<file path="config.mk">
export PLATFORM = ihp-sg13g2
export DESIGN_NAME = prog_chain_loader
export DESIGN_NICKNAME = d
export VERILOG_FILES = /design/src/rtl/prog_chain_pkg.sv /design/src/rtl/prog_chain_loader_timer.sv /design/src/rtl/prog_chain_loader.sv
export SDC_FILE = /design/constraint.sdc
export NUM_CORES = 1
export LEC_CHECK = 0
export BUFFER_PORTS_ARGS = -buffer_cell sg13g2_buf_2
export CORE_AREA = 25 25 113 116
export DETAILED_ROUTE_END_ITERATION = 8
export DIE_AREA = 0 0 138 141
export PLACE_DENSITY = 0.64
export SETUP_SLACK_MARGIN = 0.3
export SKIP_CTS_REPAIR_TIMING = 1
export SLEW_MARGIN = 20
export SYNTH_ARGS = -nofsm -noshare
export SYNTH_HDL_FRONTEND = slang
export SYNTH_SLANG_ARGS = --single-unit
</file>
<file path="constraint.sdc">
create_clock -name clk -period 2.7 [get_ports clk]
set_input_delay 0.54 -clock clk [delete_from_list [all_inputs] [get_ports clk]]
set_output_delay 0.54 -clock clk [all_outputs]
set_load 0.05 [all_outputs]
</file>
<file path="src/rtl/prog_chain_pkg.sv">
// prog_chain_pkg: shared types and sizing helpers for the config chain loader.
package prog_chain_pkg;

    typedef enum logic [2:0] {
        IDLE,
        WAIT_WORD,
        SHIFT_LO,
        SHIFT_HI,
        DONE
    } state_t;

    function automatic int num_words(input int chain_len, input int word_w);
        return (chain_len + word_w - 1) / word_w;
    endfunction

    function automatic int bit_cnt_w(input int chain_len);
        return $clog2(chain_len + 1);
    endfunction

    localparam int DEF_CHAIN_LEN = 1480;
    localparam int DEF_BIT_CNT_W = bit_cnt_w(DEF_CHAIN_LEN);

endpackage

</file>
<file path="src/rtl/prog_chain_loader_timer.sv">
// prog_phase_timer: CLK_DIV down-counter, phase_end on the last phase cycle.
module prog_phase_timer
    import prog_chain_pkg::*;
#(
    parameter int CLK_DIV = 1
) (
    input  logic clk,
    input  logic reset,
    input  logic load,
    output logic phase_end
);

    localparam int W = (CLK_DIV > 1) ? $clog2(CLK_DIV) : 1;

    logic [W-1:0] cnt;

    always_ff @(posedge clk) begin
        if (reset) begin
            cnt <= '0;
        end else if (load) begin
            cnt <= W'(CLK_DIV - 1);
        end else if (cnt != '0) begin
            cnt <= cnt - 1'b1;
        end
    end

    assign phase_end = (cnt == '0);

endmodule

</file>
<file path="src/rtl/prog_chain_loader.sv">
// prog_chain_loader: serializes a word stream into the fabric config chain.
// Define PROG_READBACK_EN to capture the old chain contents from prog_out.
module prog_chain_loader
    import prog_chain_pkg::*;
#(
    parameter int CHAIN_LEN = 1480,
    parameter int WORD_W    = 8,
    parameter int CLK_DIV   = 1
) (
    input  logic                           clk,
    input  logic                           reset,
    input  logic                           start,
    input  logic [WORD_W-1:0]              in_data,
    input  logic                           in_valid,
    output logic                           in_ready,
    output logic                           prog_in,
    output logic                           prog_clk,
    output logic                           prog_en,
    input  logic                           prog_out,
    output logic                           busy,
    output logic                           done,
    output logic [$clog2(CHAIN_LEN+1)-1:0] bit_cnt,
    output logic [WORD_W-1:0]              rd_data,
    output logic                           rd_valid
);

    localparam int CNT_W = bit_cnt_w(CHAIN_LEN);
    localparam int REM_W = $clog2(WORD_W + 1);
    localparam logic [CNT_W-1:0] LAST = CNT_W'(CHAIN_LEN);

    state_t            state;
    logic [WORD_W-1:0] sreg;
    logic [WORD_W-1:0] sreg_nx;
    logic [REM_W-1:0]  rem;
    logic              accept;
    logic              phase_end;
    logic              phase_load;

    assign in_ready   = (state == WAIT_WORD);
    assign accept     = in_ready && in_valid;
    assign sreg_nx    = sreg >> 1;
    assign phase_load = accept ||
                        (phase_end && (state == SHIFT_LO || state == SHIFT_HI));

    prog_phase_timer #(
        .CLK_DIV(CLK_DIV)
    ) u_timer (
        .clk      (clk),
        .reset    (reset),
        .load     (phase_load),
        .phase_end(phase_end)
    );

    always_ff @(posedge clk) begin
        if (reset) begin
            state    <= IDLE;
            sreg     <= '0;
            rem      <= '0;
            bit_cnt  <= '0;
            prog_in  <= 1'b0;
            prog_clk <= 1'b0;
            prog_en  <= 1'b0;
            busy     <= 1'b0;
            done     <= 1'b0;
        end else begin
            unique case (state)
                IDLE: begin
                    if (start) begin
                        state   <= WAIT_WORD;
                        busy    <= 1'b1;
                        prog_en <= 1'b1;
                        bit_cnt <= '0;
                    end
                end
                WAIT_WORD: begin
                    if (in_valid) begin
                        sreg    <= in_data;
                        prog_in <= in_data[0];
                        rem     <= REM_W'(WORD_W);
                        state   <= SHIFT_LO;
                    end
                end
                SHIFT_LO: begin
                    if (phase_end) begin
                        prog_clk <= 1'b1;
                        bit_cnt  <= bit_cnt + 1'b1;
                        rem      <= rem - 1'b1;
                        state    <= SHIFT_HI;
                    end
                end
                SHIFT_HI: begin
                    if (phase_end) begin
                        prog_clk <= 1'b0;
                        // Chain length wins over leftover word bits.
                        if (bit_cnt == LAST) begin
                            state   <= DONE;
                            done    <= 1'b1;
                            prog_en <= 1'b0;
                            busy    <= 1'b0;
                        end else if (rem != '0) begin
                            sreg    <= sreg_nx;
                            prog_in <= sreg_nx[0];
                            state   <= SHIFT_LO;
                        end else begin
                            state <= WAIT_WORD;
                        end
                    end
                end
                DONE: begin
                    done  <= 1'b0;
                    state <= IDLE;
                end
                default: state <= IDLE;
            endcase
        end
    end

`ifdef PROG_READBACK_EN
    localparam int IDX_W = (WORD_W > 1) ? $clog2(WORD_W) : 1;
    localparam logic [CNT_W-1:0] PENULT = CNT_W'(CHAIN_LEN - 1);

    logic [WORD_W-1:0] rd_buf;
    logic [WORD_W-1:0] rd_nx;
    logic [IDX_W-1:0]  rd_idx;
    logic              sample;

    assign sample = (state == SHIFT_LO) && phase_end;

    always_comb begin
        rd_nx         = rd_buf;
        rd_nx[rd_idx] = prog_out;
    end

    always_ff @(posedge clk) begin
        if (reset) begin
            rd_buf   <= '0;
            rd_idx   <= '0;
            rd_data  <= '0;
            rd_valid <= 1'b0;
        end else begin
            rd_valid <= 1'b0;
            if (state == IDLE && start) begin
                rd_buf <= '0;
                rd_idx <= '0;
            end else if (sample) begin
                if (rd_idx == IDX_W'(WORD_W - 1) || bit_cnt == PENULT) begin
                    rd_data  <= rd_nx;
                    rd_valid <= 1'b1;
                    rd_buf   <= '0;
                    rd_idx   <= '0;
                end else begin
                    rd_buf <= rd_nx;
                    rd_idx <= rd_idx + 1'b1;
                end
            end
        end
    end
`else
    logic unused_prog_out;

    assign unused_prog_out = prog_out;
    assign rd_data         = '0;
    assign rd_valid        = 1'b0;
`endif

endmodule

</file>
==> results.env, run 1 <==
RUN_STATUS='finished clean'
PINS_OVER_THEIR_FANOUT_LIMIT=0
CP_MAX_FO=8
YOSYS_REGISTER_BITS=30
FP.DIEAREA_UM2=19500
GRT_START_MAX_NET_PINS=9
GP_CONGESTION=0.492
DRT_WIRELENGTH_UM=6220
DIE_WIDTH_UM=138
ANTENNA-DIODE-COUNT=0
VIAS_PER_CELL=5.50
PLACEMENT.SETUP.WORST_SLACK_NS=1.06
UNREPAIRED_SETUP_ENDPOINTS_AFTER_GLOBAL_ROUTING='no'
FINALNETCOUNT=300
CLOCKROOTBUFFER='buf_4'
CTS_MAX_LEVEL=3
SYNTH_SEQ_AREA_SHARE_PCT=43.6
CRITICAL_PATH.STARTPOINT_TYPE='flop'
IRDROPWORSTVDD_uV=1520
GR-USAGE-ALL-LAYERS_PCT=4.63
GR-TOTAL-OVERFLOW=0
METAL3WIRELENGTH_UM=2610
WORST_EP_REQUIRED_TIME_NS=2.16
TNS_NS=0
YOSYS_WARNINGS=1
METAL4WIRELENGTH_UM=139
TYPE_OF_ELEMENT_CAPTURING_THE_CRITICAL_PATH='output port'
CTS_NUM_SINKS=30
DRTITER0DRC=106
SYN_AVG_CELL_AREA_UM2=15.4
FIRST_GLOBAL_VIAS=1647
ROWS=23
HP-CLASS='flop to flop'
PORT-BUFFER-COUNT=28
WORST_PIN_SLEW_NS=0.230
POST_SYNTH_INST_COUNT=218
FILLERINSTANCES=457
PIN_COUNT=39
ANTENNA_FOUND_INITIAL=0
GLOBAL_ROUTE_WIRE_LENGTH_BEFORE_REPAIR_UM=9910
ARRIVAL_NS=1.07
TIMING.SLEW.HEADROOM_PCT=90.8
DRV_CAP=0
FINAL-MAX-SLEW-VIOLATION-COUNT=0
TRITONCTS.NUM_BUFFERS=9
PWR_DENSITY_CELL_nW_PER_UM2=311
VIAS=1578
START_UTIL_PCT=44.3
SYN_AREA_UM2=3370
WIRELENGTH_METAL2_UM=3420
TRITONCTS_CLOCK_TREE='done'
FINAL_LAYOUT_SIZE_SUFFIX_GT1_SHARE_PCT=14.6
CTS.CLK_SLEW.WORST_PATHS_NS=0.04
SYNTH.DISTINCT_CELLS=32
CORE_BOX_AREA_UM2=7600
SETUP-VIOLATIONS-FINAL=0
TAPCELL.INSERTED=0
FINAL_ANT_VIOL_NETS=0
DIE_HEIGHT_UM=141
MIN_PERIOD_OVER_PERIOD_PCT=59.7
MOSTFREQUENTLAYOUTCELLS='dfrbpq_1, tiehi, buf_2, a21oi_1'
REPORT.FINAL.HOLD_VIOL_COUNT=0
SYN_TO_FINAL_GROWTH_PCT=16.7
POWER.STATIC_LEAKAGE_uW=0.241
CLOCKBUFFERDEPTH=2
SETUP_WS_NS=1.09
DRT-PASS1-ITER-COUNT=4
WORST_CLOCK_SKEW_NS=0.00311
CRIT_TYPE='flop to output port'
MAX_FREQ_MHz=620
FINAL.MIN_CLOCK_PERIOD_NS=1.61
CLKLATENCYLATEPIN_NS=0.22
WIRE_PER_INST_UM=21.7
DRC=0
PLACE.DETAILED.HPWL_UM=4900
-- report_power, final --
group	switching (uW)	internal (uW)	total, uW
clock	105	124	229
combinational	185	116	301
sequential	29.3	665	695
-- metal layers --
layer | vias up | share of wire (%) | track usage (%)
Metal5 | - | 0.79 | 0
Metal4 | 4 | 2.2 | 0
Metal3 | 19 | 42 | 6.91
Metal2 | 680 | 55 | 12.3
Metal1 | 875 | - | -
-- worst max-delay path: stages, from the launching register on --
cell,delay [ns]
dfrbpq_1,0.27
buf_1,0.20
buf_1,0.18
nor2_1,0.07
buf_2,0.14
-- sequential cells by signal, summed over array words and instances (netlist names) --
signal and flops:
bit_cnt 11, busy 1, done 1, prog_clk 1, rem 4, sreg 8, state 3, u_timer.cnt 1
-- final cells by class --
class,instances,area (um^2),area share (%)
clock buffers,9,131,3.32
repair buffers,44,370,9.42
multi-input cells,154,1610,41.1
clock inverters,2,10.9,0.277
flip-flops and latches,30,1470,37.4
tie cells,40,290,7.39
inverters,8,43.5,1.11
-- Yosys cell counts --
master	instances	area share, %
buf_2	3	0.81
and2_1	9	2.4
a21oi_1	20	5.4
inv_1	8	1.3
nor3_1	7	1.9
nand2_1	16	3.4
nor2b_1	10	2.7
and4_1	1	0.43
nor2_2	1	0.32
nor2_1	10	2.2
nor2b_2	2	0.75
buf_4	4	1.7
nand3b_1	2	0.75
mux2_1	13	7.0
nand3_1	10	2.7
nor4_1	3	0.97
nand4_1	4	1.3
a21o_1	2	0.75
tielo	1	0.22
or2_1	2	0.54
nor4_2	2	1.3
o21ai_1	15	4.0
or4_1	5	2.2
nand2b_1	8	2.2
buf_8	1	0.70
dfrbpq_1	30	44
and3_1	1	0.38
a221oi_1	4	1.7
tiehi	1	0.22
or3_1	6	2.3
buf_1	16	3.4
xor2_1	1	0.43
-- final timing paths --
check                                   end  cells after the start  slack (ns)     start
worst min-delay path                sreg[7]                      2        0.31   sreg[7]
worst max-delay path               in_ready                      4        1.09  state[1]
worst min register to register      sreg[7]                      2        0.31   sreg[7]
worst max register to register  bit_cnt[10]                      7        1.17  state[1]
-- logic make-up after synthesis --
group                  after synthesis  share of synthesized area (%)
AND/OR/NAND/NOR                     99                           28.6
AO/OA/AOI/OAI                       41                           11.9
buffers and inverters               32                           7.97
flip-flops                          30                           43.6
multiplexers                        13                           7.00
other                                2                          0.431
XOR/XNOR                             1                          0.431
-- per-stage QoR --
stage	std cells	hold slack (ns)	area, um^2	total power (uW)	util [%]
after floorplan	256	0.278	3640	956	-
after global placement	276	0.293	3790	999	49.9
after detailed placement	276	0.297	3790	1000	49.9
after CTS	287	0.310	3930	1230	51.7
after global routing	287	0.335	3930	1290	51.7
final	287	0.309	3930	1220	51.7
(Power assumes the default switching activity.)
==> run 2: changes to the inputs <==
--- a/config.mk
+++ b/config.mk
@@ -9,7 +9,7 @@
 export CORE_AREA = 25 25 113 116
 export DETAILED_ROUTE_END_ITERATION = 8
 export DIE_AREA = 0 0 138 141
-export PLACE_DENSITY = 0.64
+export PLACE_DENSITY = 0.67
 export SETUP_SLACK_MARGIN = 0.3
 export SKIP_CTS_REPAIR_TIMING = 1
 export SLEW_MARGIN = 20
==> constraint.sdc (replaced) <==
create_clock -name clk -period 1.4 [get_ports clk]
set_input_delay 0.28 -clock clk [delete_from_list [all_inputs] [get_ports clk]]
set_output_delay 0.28 -clock clk [all_outputs]
set_load 0.05 [all_outputs]
==> run 2 against run 1 <==
  * Clock power rose by 120%
  * Power is 100% higher
  * First-iteration DRC count is 11% higher
  * Routed wire length is 5.9% higher
  * Via count is 6.3% higher
  * Non-clock buffer count up 18
  * Critical endpoint unchanged
  * Highest routed layer is now Metal4
==> results.env, run 2 (same netlist as run 1, synthesis figures left out) <==
HP-CLASS='input port to flop'  # was flop to flop
CP_CELL_SEQUENCE='buf_8, inv_2, nand2_2, nor2_2, buf_8'  # was buf_1, buf_1, nor2_1, buf_2
FINAL.MIN_CLOCK_PERIOD_NS=1.08
CLOCK_POWER_SHARE_PCT=20.0  # was 18.7%
FF_LATCH_AREA_UM2=1490  # was 1470 um^2
PLACE.DETAILED.HPWL_UM=5040  # was 4900 um
ANTENNA-DIODE-COUNT=0  # unchanged
CRIT_CELLS=5  # was 4
CRIT_TYPE='flop to output port'  # unchanged
PIN_COUNT=39  # unchanged
CLKLATENCYLATEPIN_NS=0.23  # was 0.22 ns
CLOCKROOTBUFFER='buf_4'  # unchanged
CTS_NUM_SINKS=30  # unchanged
SHARE_COMB_OF_TOTAL_POWER_PCT=26.3  # was 24.6%
FINAL-MAX-SLEW-VIOLATION-COUNT=0  # unchanged
RUN_STATUS='finished clean'  # unchanged
R2R-END='sreg[2]'  # was bit_cnt[10]
CLOCKBUFFERDEPTH=2  # unchanged
MOSTFREQUENTLAYOUTCELLS='buf_1, tiehi, buf_2, a21oi_1, dfrbpq_1'  # was dfrbpq_1, tiehi, buf_2, a21oi_1
TRITONCTS_CLOCK_TREE='done'  # unchanged
POWER.STATIC_LEAKAGE_uW=0.228  # was 0.241 uW
ANTENNA_FOUND_INITIAL=0  # unchanged
LAYOUT_COMMONEST_CELL='buf_1'
CTS_MAX_LEVEL=3  # unchanged
DRV_CAP=0  # unchanged
POSTLAYOUTCOREUTIL_PCT=55.2  # was 51.7%
CRITICAL-PATH-TOP-DELAY-FAMILY='buffers and inverters'  # unchanged
REPORT.FINAL.HOLD_VIOL_COUNT=0  # unchanged
START_UTIL_PCT=44.3  # unchanged
MIN_FROM='reset'  # was sreg[7]
PINS_OVER_THEIR_FANOUT_LIMIT=0  # unchanged
MAX_FREQ_MHz=929
VIAS=1677  # was 1578
DRTITER0DRC=118  # was 106
ROWS=23  # unchanged
SWITCHINGPOWER_uW=651  # was 319 uW
REGTOREGSETUPSLACK_NS=0.33  # was 1.17 ns
TIMING.SLEW.HEADROOM_PCT=92.3  # was 90.8%
ARRIVAL_NS=0.80  # was 1.07 ns
SETUP-VIOLATIONS-FINAL=0  # unchanged
GLOBAL_ROUTE_WIRE_LENGTH_BEFORE_REPAIR_UM=10100  # was 9910 um
CORE_BOX_AREA_UM2=7600  # unchanged
PWR_DENSITY_CELL_nW_PER_UM2=594  # was 311 nW/um^2
DRC=0  # unchanged
CP_MAX_FO=4  # was 8
BUSIEST_LAYER='Metal2'  # unchanged
DIE_HEIGHT_UM=141  # unchanged
WORST_PATH_MAX_DELAY_CELL='dfrbpq_2'  # was dfrbpq_1
FINALNETCOUNT=318  # was 300
FINAL_LAYOUT_SIZE_SUFFIX_GT1_SHARE_PCT=20.3  # was 14.6%
MIN_PERIOD_OVER_PERIOD_PCT=76.9
PORT-BUFFER-COUNT=28  # unchanged
WIRE_PER_INST_UM=21.2  # was 21.7 um
GRTUSAGEMETAL2_PCT=12.6  # was 12.3%
TAPCELL.INSERTED=0  # unchanged
CRITICAL_PATH.STARTPOINT_TYPE='flop'  # unchanged
IRDROPWORSTVDD_uV=5130  # was 1520 uV
CP_SLOWEST_STAGE_DELAY_NS=0.20  # was 0.27 ns
DRT_WIRELENGTH_UM=6590  # was 6220 um
DIE_WIDTH_UM=138  # unchanged
LARGEST_REGISTERS_RANKED_BY_FLIP_FLOP_COUNT='bit_cnt: 11 flops, sreg: 8 flops, rem: 4 flops'  # unchanged
DRT-PASS1-ITER-COUNT=4  # unchanged
POWER.INTERNAL_uW=1840  # was 905 uW
WORST-PATH-BUF-INV=3  # unchanged
MULTI_INPUT_COMB_AREA_UM2=1630  # was 1610 um^2
GR-TOTAL-OVERFLOW=0  # unchanged
FINAL_ANT_VIOL_NETS=0  # unchanged
REG2REGPATHDEPTH=5  # was 7
FP.DIEAREA_UM2=19500  # unchanged
MAX_FFS_PER_REGISTER=11  # unchanged
GRT_USE_METAL3_PCT=7.02  # was 6.91%
TYPE_OF_ELEMENT_CAPTURING_THE_CRITICAL_PATH='output port'  # unchanged
WORST_EP_REQUIRED_TIME_NS=1.12  # was 2.16 ns
FILLERINSTANCES=438  # was 457
TRITONCTS.NUM_BUFFERS=9  # unchanged
WORST_PATH_MOST_REPEATED_CELL='buf_8'  # was buf_1
VIAS_PER_CELL=5.41  # was 5.50
SYN_TO_FINAL_GROWTH_PCT=24.6  # was 16.7%
UNREPAIRED_SETUP_ENDPOINTS_AFTER_GLOBAL_ROUTING='yes'  # was no
REG2REG_FROM='state[1]'  # unchanged
GRTUSAGEMETAL4_PCT=0  # unchanged
HOLD_DEPTH=2  # unchanged
GR-USAGE-ALL-LAYERS_PCT=4.73  # was 4.63%
MIN_DELAY_WORST_ENDPOINT='state[0]'  # was sreg[7]
GP_CONGESTION=0.492  # about the same
TNS_NS=0  # unchanged
POWER_FRAC_SEQ_PCT=53.7  # was 56.7%
FIRST_GLOBAL_VIAS=1648  # was 1647
CTS.CLK_SLEW.WORST_PATHS_NS=0.04  # about the same
GRT_START_MAX_NET_PINS=9  # unchanged
P_SW_SHARE_PCT=26.1  # about the same
WORST_PIN_SLEW_NS=0.193  # was 0.230 ns
REGISTERS.TOP_BY_FF_COUNT='bit_cnt'  # unchanged
WORST_CLOCK_SKEW_NS=0.00655  # was 0.00311 ns
[run 2: worst max path at each step]
stage / start / to / slack (ns)
6_report: state[2] / in_ready / 0.32
2_1_floorplan: bit_cnt[6] / sreg[0] / 0.31
3_5_place_dp: state[1] / sreg[3] / 0.17
4_1_cts: state[2] / in_ready / 0.09
5_1_grt: state[2] / in_ready / 0.25
3_3_place_gp: state[1] / sreg[1] / 0.16
[run 2: power by group through the flow]
| stage | clock network, uW | logic [uW] | registers [uW] |
|---|---|---|---|
| 2_1_floorplan | 0 | 479 | 1360 |
| 3_3_place_gp | 0 | 595 | 1350 |
| 3_5_place_dp | 0 | 598 | 1350 |
| 4_1_cts | 513 | 600 | 1340 |
| 5_1_grt | 553 | 722 | 1350 |
| 6_report | 499 | 655 | 1340 |
[run 2: final cells by class]
class                           count  share of cell area [%]
Multi-Input combinational cell    154                    38.8
Sequential cell                    30                    35.5
Timing Repair Buffer               62                    13.5
Tie cell                           40                    6.92
Clock buffer                       14                    3.98
Inverter                            8                    1.08
Clock inverter                      2                   0.260
[run 2: routing by layer]
metal | up-vias | share of wire (%) | routed length [um]
Metal1 | 913 | - | -
Metal2 | 733 | 57 | 3750
Metal3 | 31 | 41 | 2700
Metal4 | 0 | 2.1 | 141
Metal5 | - | 0 | 0
[run 2: through the flow]
stage | setup WS, ns | hold WS, ns | instances | cell area [um^2] | total power [uW]
6_report | 0.323 | 0.241 | 310 | 4190 | 2490
5_1_grt | 0.253 | 0.234 | 310 | 4190 | 2620
4_1_cts | 0.0908 | 0.233 | 295 | 4000 | 2450
3_5_place_dp | 0.166 | 0.295 | 279 | 3820 | 1950
3_3_place_gp | 0.159 | 0.293 | 279 | 3820 | 1940
2_1_floorplan | 0.306 | 0.278 | 256 | 3650 | 1840
==> run 3: changes to the inputs <==
--- a/config.mk
+++ b/config.mk
@@ -9,7 +9,7 @@
 export CORE_AREA = 25 25 113 116
 export DETAILED_ROUTE_END_ITERATION = 8
 export DIE_AREA = 0 0 138 141
-export PLACE_DENSITY = 0.67
+export PLACE_DENSITY = 0.64
 export SETUP_SLACK_MARGIN = 0.3
 export SKIP_CTS_REPAIR_TIMING = 1
 export SLEW_MARGIN = 20
==> constraint.sdc (replaced) <==
create_clock -name clk -period 1.1 [get_ports clk]
set_input_delay 0.22 -clock clk [delete_from_list [all_inputs] [get_ports clk]]
set_output_delay 0.22 -clock clk [all_outputs]
set_load 0.05 [all_outputs]
==> run 3 against run 2 <==
  * The run now ends with setup timing unresolved
  * Clock power rose by 25%
  * Non-clock buffer count rose by 20
  * Worst hold slack got worse by 0.045 ns
  * Register-to-register slack got worse by 0.34 ns
  * Critical path type is now flop to flop
  * Highest routed layer unchanged
==> results.env, run 3 (same netlist as run 1, synthesis figures left out) <==
RUN_STATUS='finished, violations left'  # was finished clean
VIOLATIONS_IN_THE_FINAL_REPORTS='setup timing'
MIN_PERIOD_OVER_PERIOD_PCT=101
METAL3WIRELENGTH_UM=2680  # was 2700 um
ROWS=23  # unchanged
CLOCKBUFFERDEPTH=2  # unchanged
IRDROPWORSTVDD_uV=5640  # was 5130 uV
CTS.CLK_SLEW.WORST_PATHS_NS=0.04  # about the same
REGISTERS.TOP_BY_FF_COUNT='bit_cnt'  # unchanged
POST_DP_CELL_AREA_UM2=4000  # was 3820 um^2
METAL4WIRELENGTH_UM=138  # was 141 um
CRITICAL-PATH-TOP-DELAY-FAMILY='simple AND/OR/NAND/NOR gates'  # was buffers and inverters
CTS_NUM_SINKS=30  # unchanged
DRT_WIRELENGTH_UM=7040  # was 6590 um
TRITONCTS_CLOCK_TREE='done'  # unchanged
FINAL-MAX-SLEW-VIOLATION-COUNT=0  # unchanged
DIE_WIDTH_UM=138  # unchanged
DIE_HEIGHT_UM=141  # unchanged
TYPE_OF_ELEMENT_CAPTURING_THE_CRITICAL_PATH='flop'  # was output port
MAX_FREQ_MHz=898
HP-CLASS='input port to flop'  # unchanged
GR-TOTAL-OVERFLOW=0  # unchanged
PLACEMENT.SETUP.WORST_SLACK_NS=0.0316  # was 0.166 ns
DRT-PASS1-ITER-COUNT=4  # unchanged
MOSTFREQUENTLAYOUTCELLS='buf_1, tiehi, buf_2, buf_8, a21oi_1'  # was buf_1, tiehi, buf_2, a21oi_1, dfrbpq_1
STDCELL_AREA_UM2=4800  # was 4190 um^2
DRV_CAP=0  # unchanged
START_UTIL_PCT=44.3  # unchanged
REG2REG_FROM='state[0]'  # was state[1]
SETUP-VIOLATIONS-FINAL=3  # was 0
WIRE_PER_INST_UM=21.4  # was 21.2 um
WORST_PIN_SLEW_NS=0.186  # was 0.193 ns
SYN_TO_FINAL_GROWTH_PCT=42.6  # was 24.6%
LARGEST_REGISTERS_RANKED_BY_FLIP_FLOP_COUNT='bit_cnt: 11 flops, sreg: 8 flops, rem: 4 flops'  # unchanged
CRIT_PATH_END='busy'  # was in_ready
FINALHOLDWORSTSLACK_NS=0.196  # was 0.241 ns
GRT_START_MAX_NET_PINS=9  # unchanged
FP.DIEAREA_UM2=19500  # unchanged
CTS_MAX_LEVEL=3  # unchanged
R2R-END='busy'  # was sreg[2]
NON_FILLER_INSTANCE_COUNT_AFTER_LAYOUT=329  # was 310
PLACE.DETAILED.HPWL_UM=5260  # was 5040 um
WORST_SETUP_PATH_STARTPOINT='state[0]'  # was state[2]
MAX_FFS_PER_REGISTER=11  # unchanged
CRIT_CELLS=7  # was 5
FINAL_LAYOUT_SIZE_SUFFIX_GT1_SHARE_PCT=27.7  # was 20.3%
FINAL.MIN_CLOCK_PERIOD_NS=1.11
CLOCKROOTBUFFER='buf_4'  # unchanged
PIN_COUNT=39  # unchanged
GR-USAGE-ALL-LAYERS_PCT=4.89  # was 4.73%
CORE_BOX_AREA_UM2=7600  # unchanged
CLKLATENCYLATEPIN_NS=0.23  # about the same
REGTOREGSETUPSLACK_NS=-0.01  # was 0.33 ns
WORST_CLOCK_SKEW_NS=0.00597  # was 0.00655 ns
SETUP_WS_NS=-0.0131  # was 0.323 ns
PORT-BUFFER-COUNT=28  # unchanged
GLOBAL_ROUTE_WIRE_LENGTH_BEFORE_REPAIR_UM=10500  # was 10100 um
GP_CONGESTION=0.489  # was 0.492
TIMING.SLEW.HEADROOM_PCT=92.6  # was 92.3%
TRITONCTS.NUM_BUFFERS=9  # unchanged
FINALNETCOUNT=338  # was 318
CP_CELL_SEQUENCE='nand3b_1, nor4_2, buf_1, nand3b_1, buf_1, buf_2, and2_1'  # was buf_8, inv_2, nand2_2, nor2_2, buf_8
VIAS_PER_CELL=5.16  # was 5.41
WIRELENGTH_METAL2_UM=4220  # was 3750 um
VIAS=1697  # was 1677
ANTENNA-DIODE-COUNT=0  # unchanged
FIRST_GLOBAL_VIAS=1690  # was 1648
CP_MAX_FO=7  # was 4
WORST_PATH_MAX_DELAY_CELL='dfrbpq_2'  # unchanged
PWR_DENSITY_CELL_nW_PER_UM2=698  # was 594 nW/um^2
REG2REGPATHDEPTH=7  # was 5
ANTENNA_FOUND_INITIAL=0  # unchanged
POWER.STATIC_LEAKAGE_uW=0.208  # was 0.228 uW
UNREPAIRED_SETUP_ENDPOINTS_AFTER_GLOBAL_ROUTING='yes'  # unchanged
FINAL_ANT_VIOL_NETS=0  # unchanged
REPORT.FINAL.HOLD_VIOL_COUNT=0  # unchanged
TAPCELL.INSERTED=0  # unchanged
PLACED_CELLS_INCL_TAPS=294  # was 279
FIN_TOTAL_PWR_uW=3350  # was 2490 uW
CRIT_TYPE='flop to flop'  # was flop to output port
ARRIVAL_NS=1.23  # was 0.80 ns
DRTITER0DRC=129  # was 118
WORST-PATH-BUF-INV=3  # unchanged
CP_SLOWEST_STAGE_DELAY_NS=0.23  # was 0.20 ns
PINS_OVER_THEIR_FANOUT_LIMIT=0  # unchanged
WORST_EP_REQUIRED_TIME_NS=1.22  # was 1.12 ns
CRITICAL_PATH.STARTPOINT_TYPE='flop'  # unchanged
LAYOUT_COMMONEST_CELL='buf_1'  # unchanged
DRC=0  # unchanged
==> run 3: changes by cell type in the layout (fill, tap and decap cells not counted), moves of 6 or more <==
cell,delta
buf_2,-7
dfrbpq_2,+6
dfrbpq_1,-6
buf_8,+16
buf_1,+6
==> run 3: area by class of cell <==
| cell class | count | area, um^2 |
|---|---|---|
| clock inverter | 2 | 10.9 |
| inverter | 8 | 43.5 |
| timing repair buffer | 82 | 1110 |
| clock buffer | 13 | 160 |
| multi-input combinational | 154 | 1690 |
| sequential | 30 | 1500 |
| fill | 403 | 2790 |
| tie | 40 | 290 |
==> run 3: worst min path at each step <==
stage	startpoint	endpoint	slack [ns]	cells past startpoint
global route	in_valid	sreg[7]	0.19	3
global placement	prog_clk	prog_clk	0.30	2
finish	in_valid	sreg[7]	0.20	3
CTS	in_valid	sreg[7]	0.19	3
detailed placement	sreg[7]	sreg[7]	0.30	2
floorplan	rem[3]	rem[3]	0.28	2
==> run 3: worst register-to-register path: cells and delay by family (launching register included) <==
family / cells / stage delay (ns)
buffers and inverters: 3 / 0.30
DFF: 1 / 0.23
and+or+nand+nor: 4 / 0.47
==> run 3: stage by stage <==
| stage | utilization [%] | setup TNS [ns] |
|---|---|---|
| final | 63.2 | -0.0173 |
| after floorplan | - | 0 |
| after global routing | 63.2 | -0.924 |
| after detailed placement | 52.7 | 0 |
| after CTS | 54.9 | -0.0534 |
| after global placement | 52.7 | 0 |
==> run 3: per-layer routing <==
metal | track usage (%) | share of wire, %
Metal2 | 13.7 | 60
Metal3 | 6.77 | 38
Metal4 | 0 | 2.0
Metal5 | 0 | 0
==> run 3: power by group <==
part,internal (uW),switching (uW)
Sequential,1640,78.2
Clock,345,279
Combinational,480,524
Total,2470,881
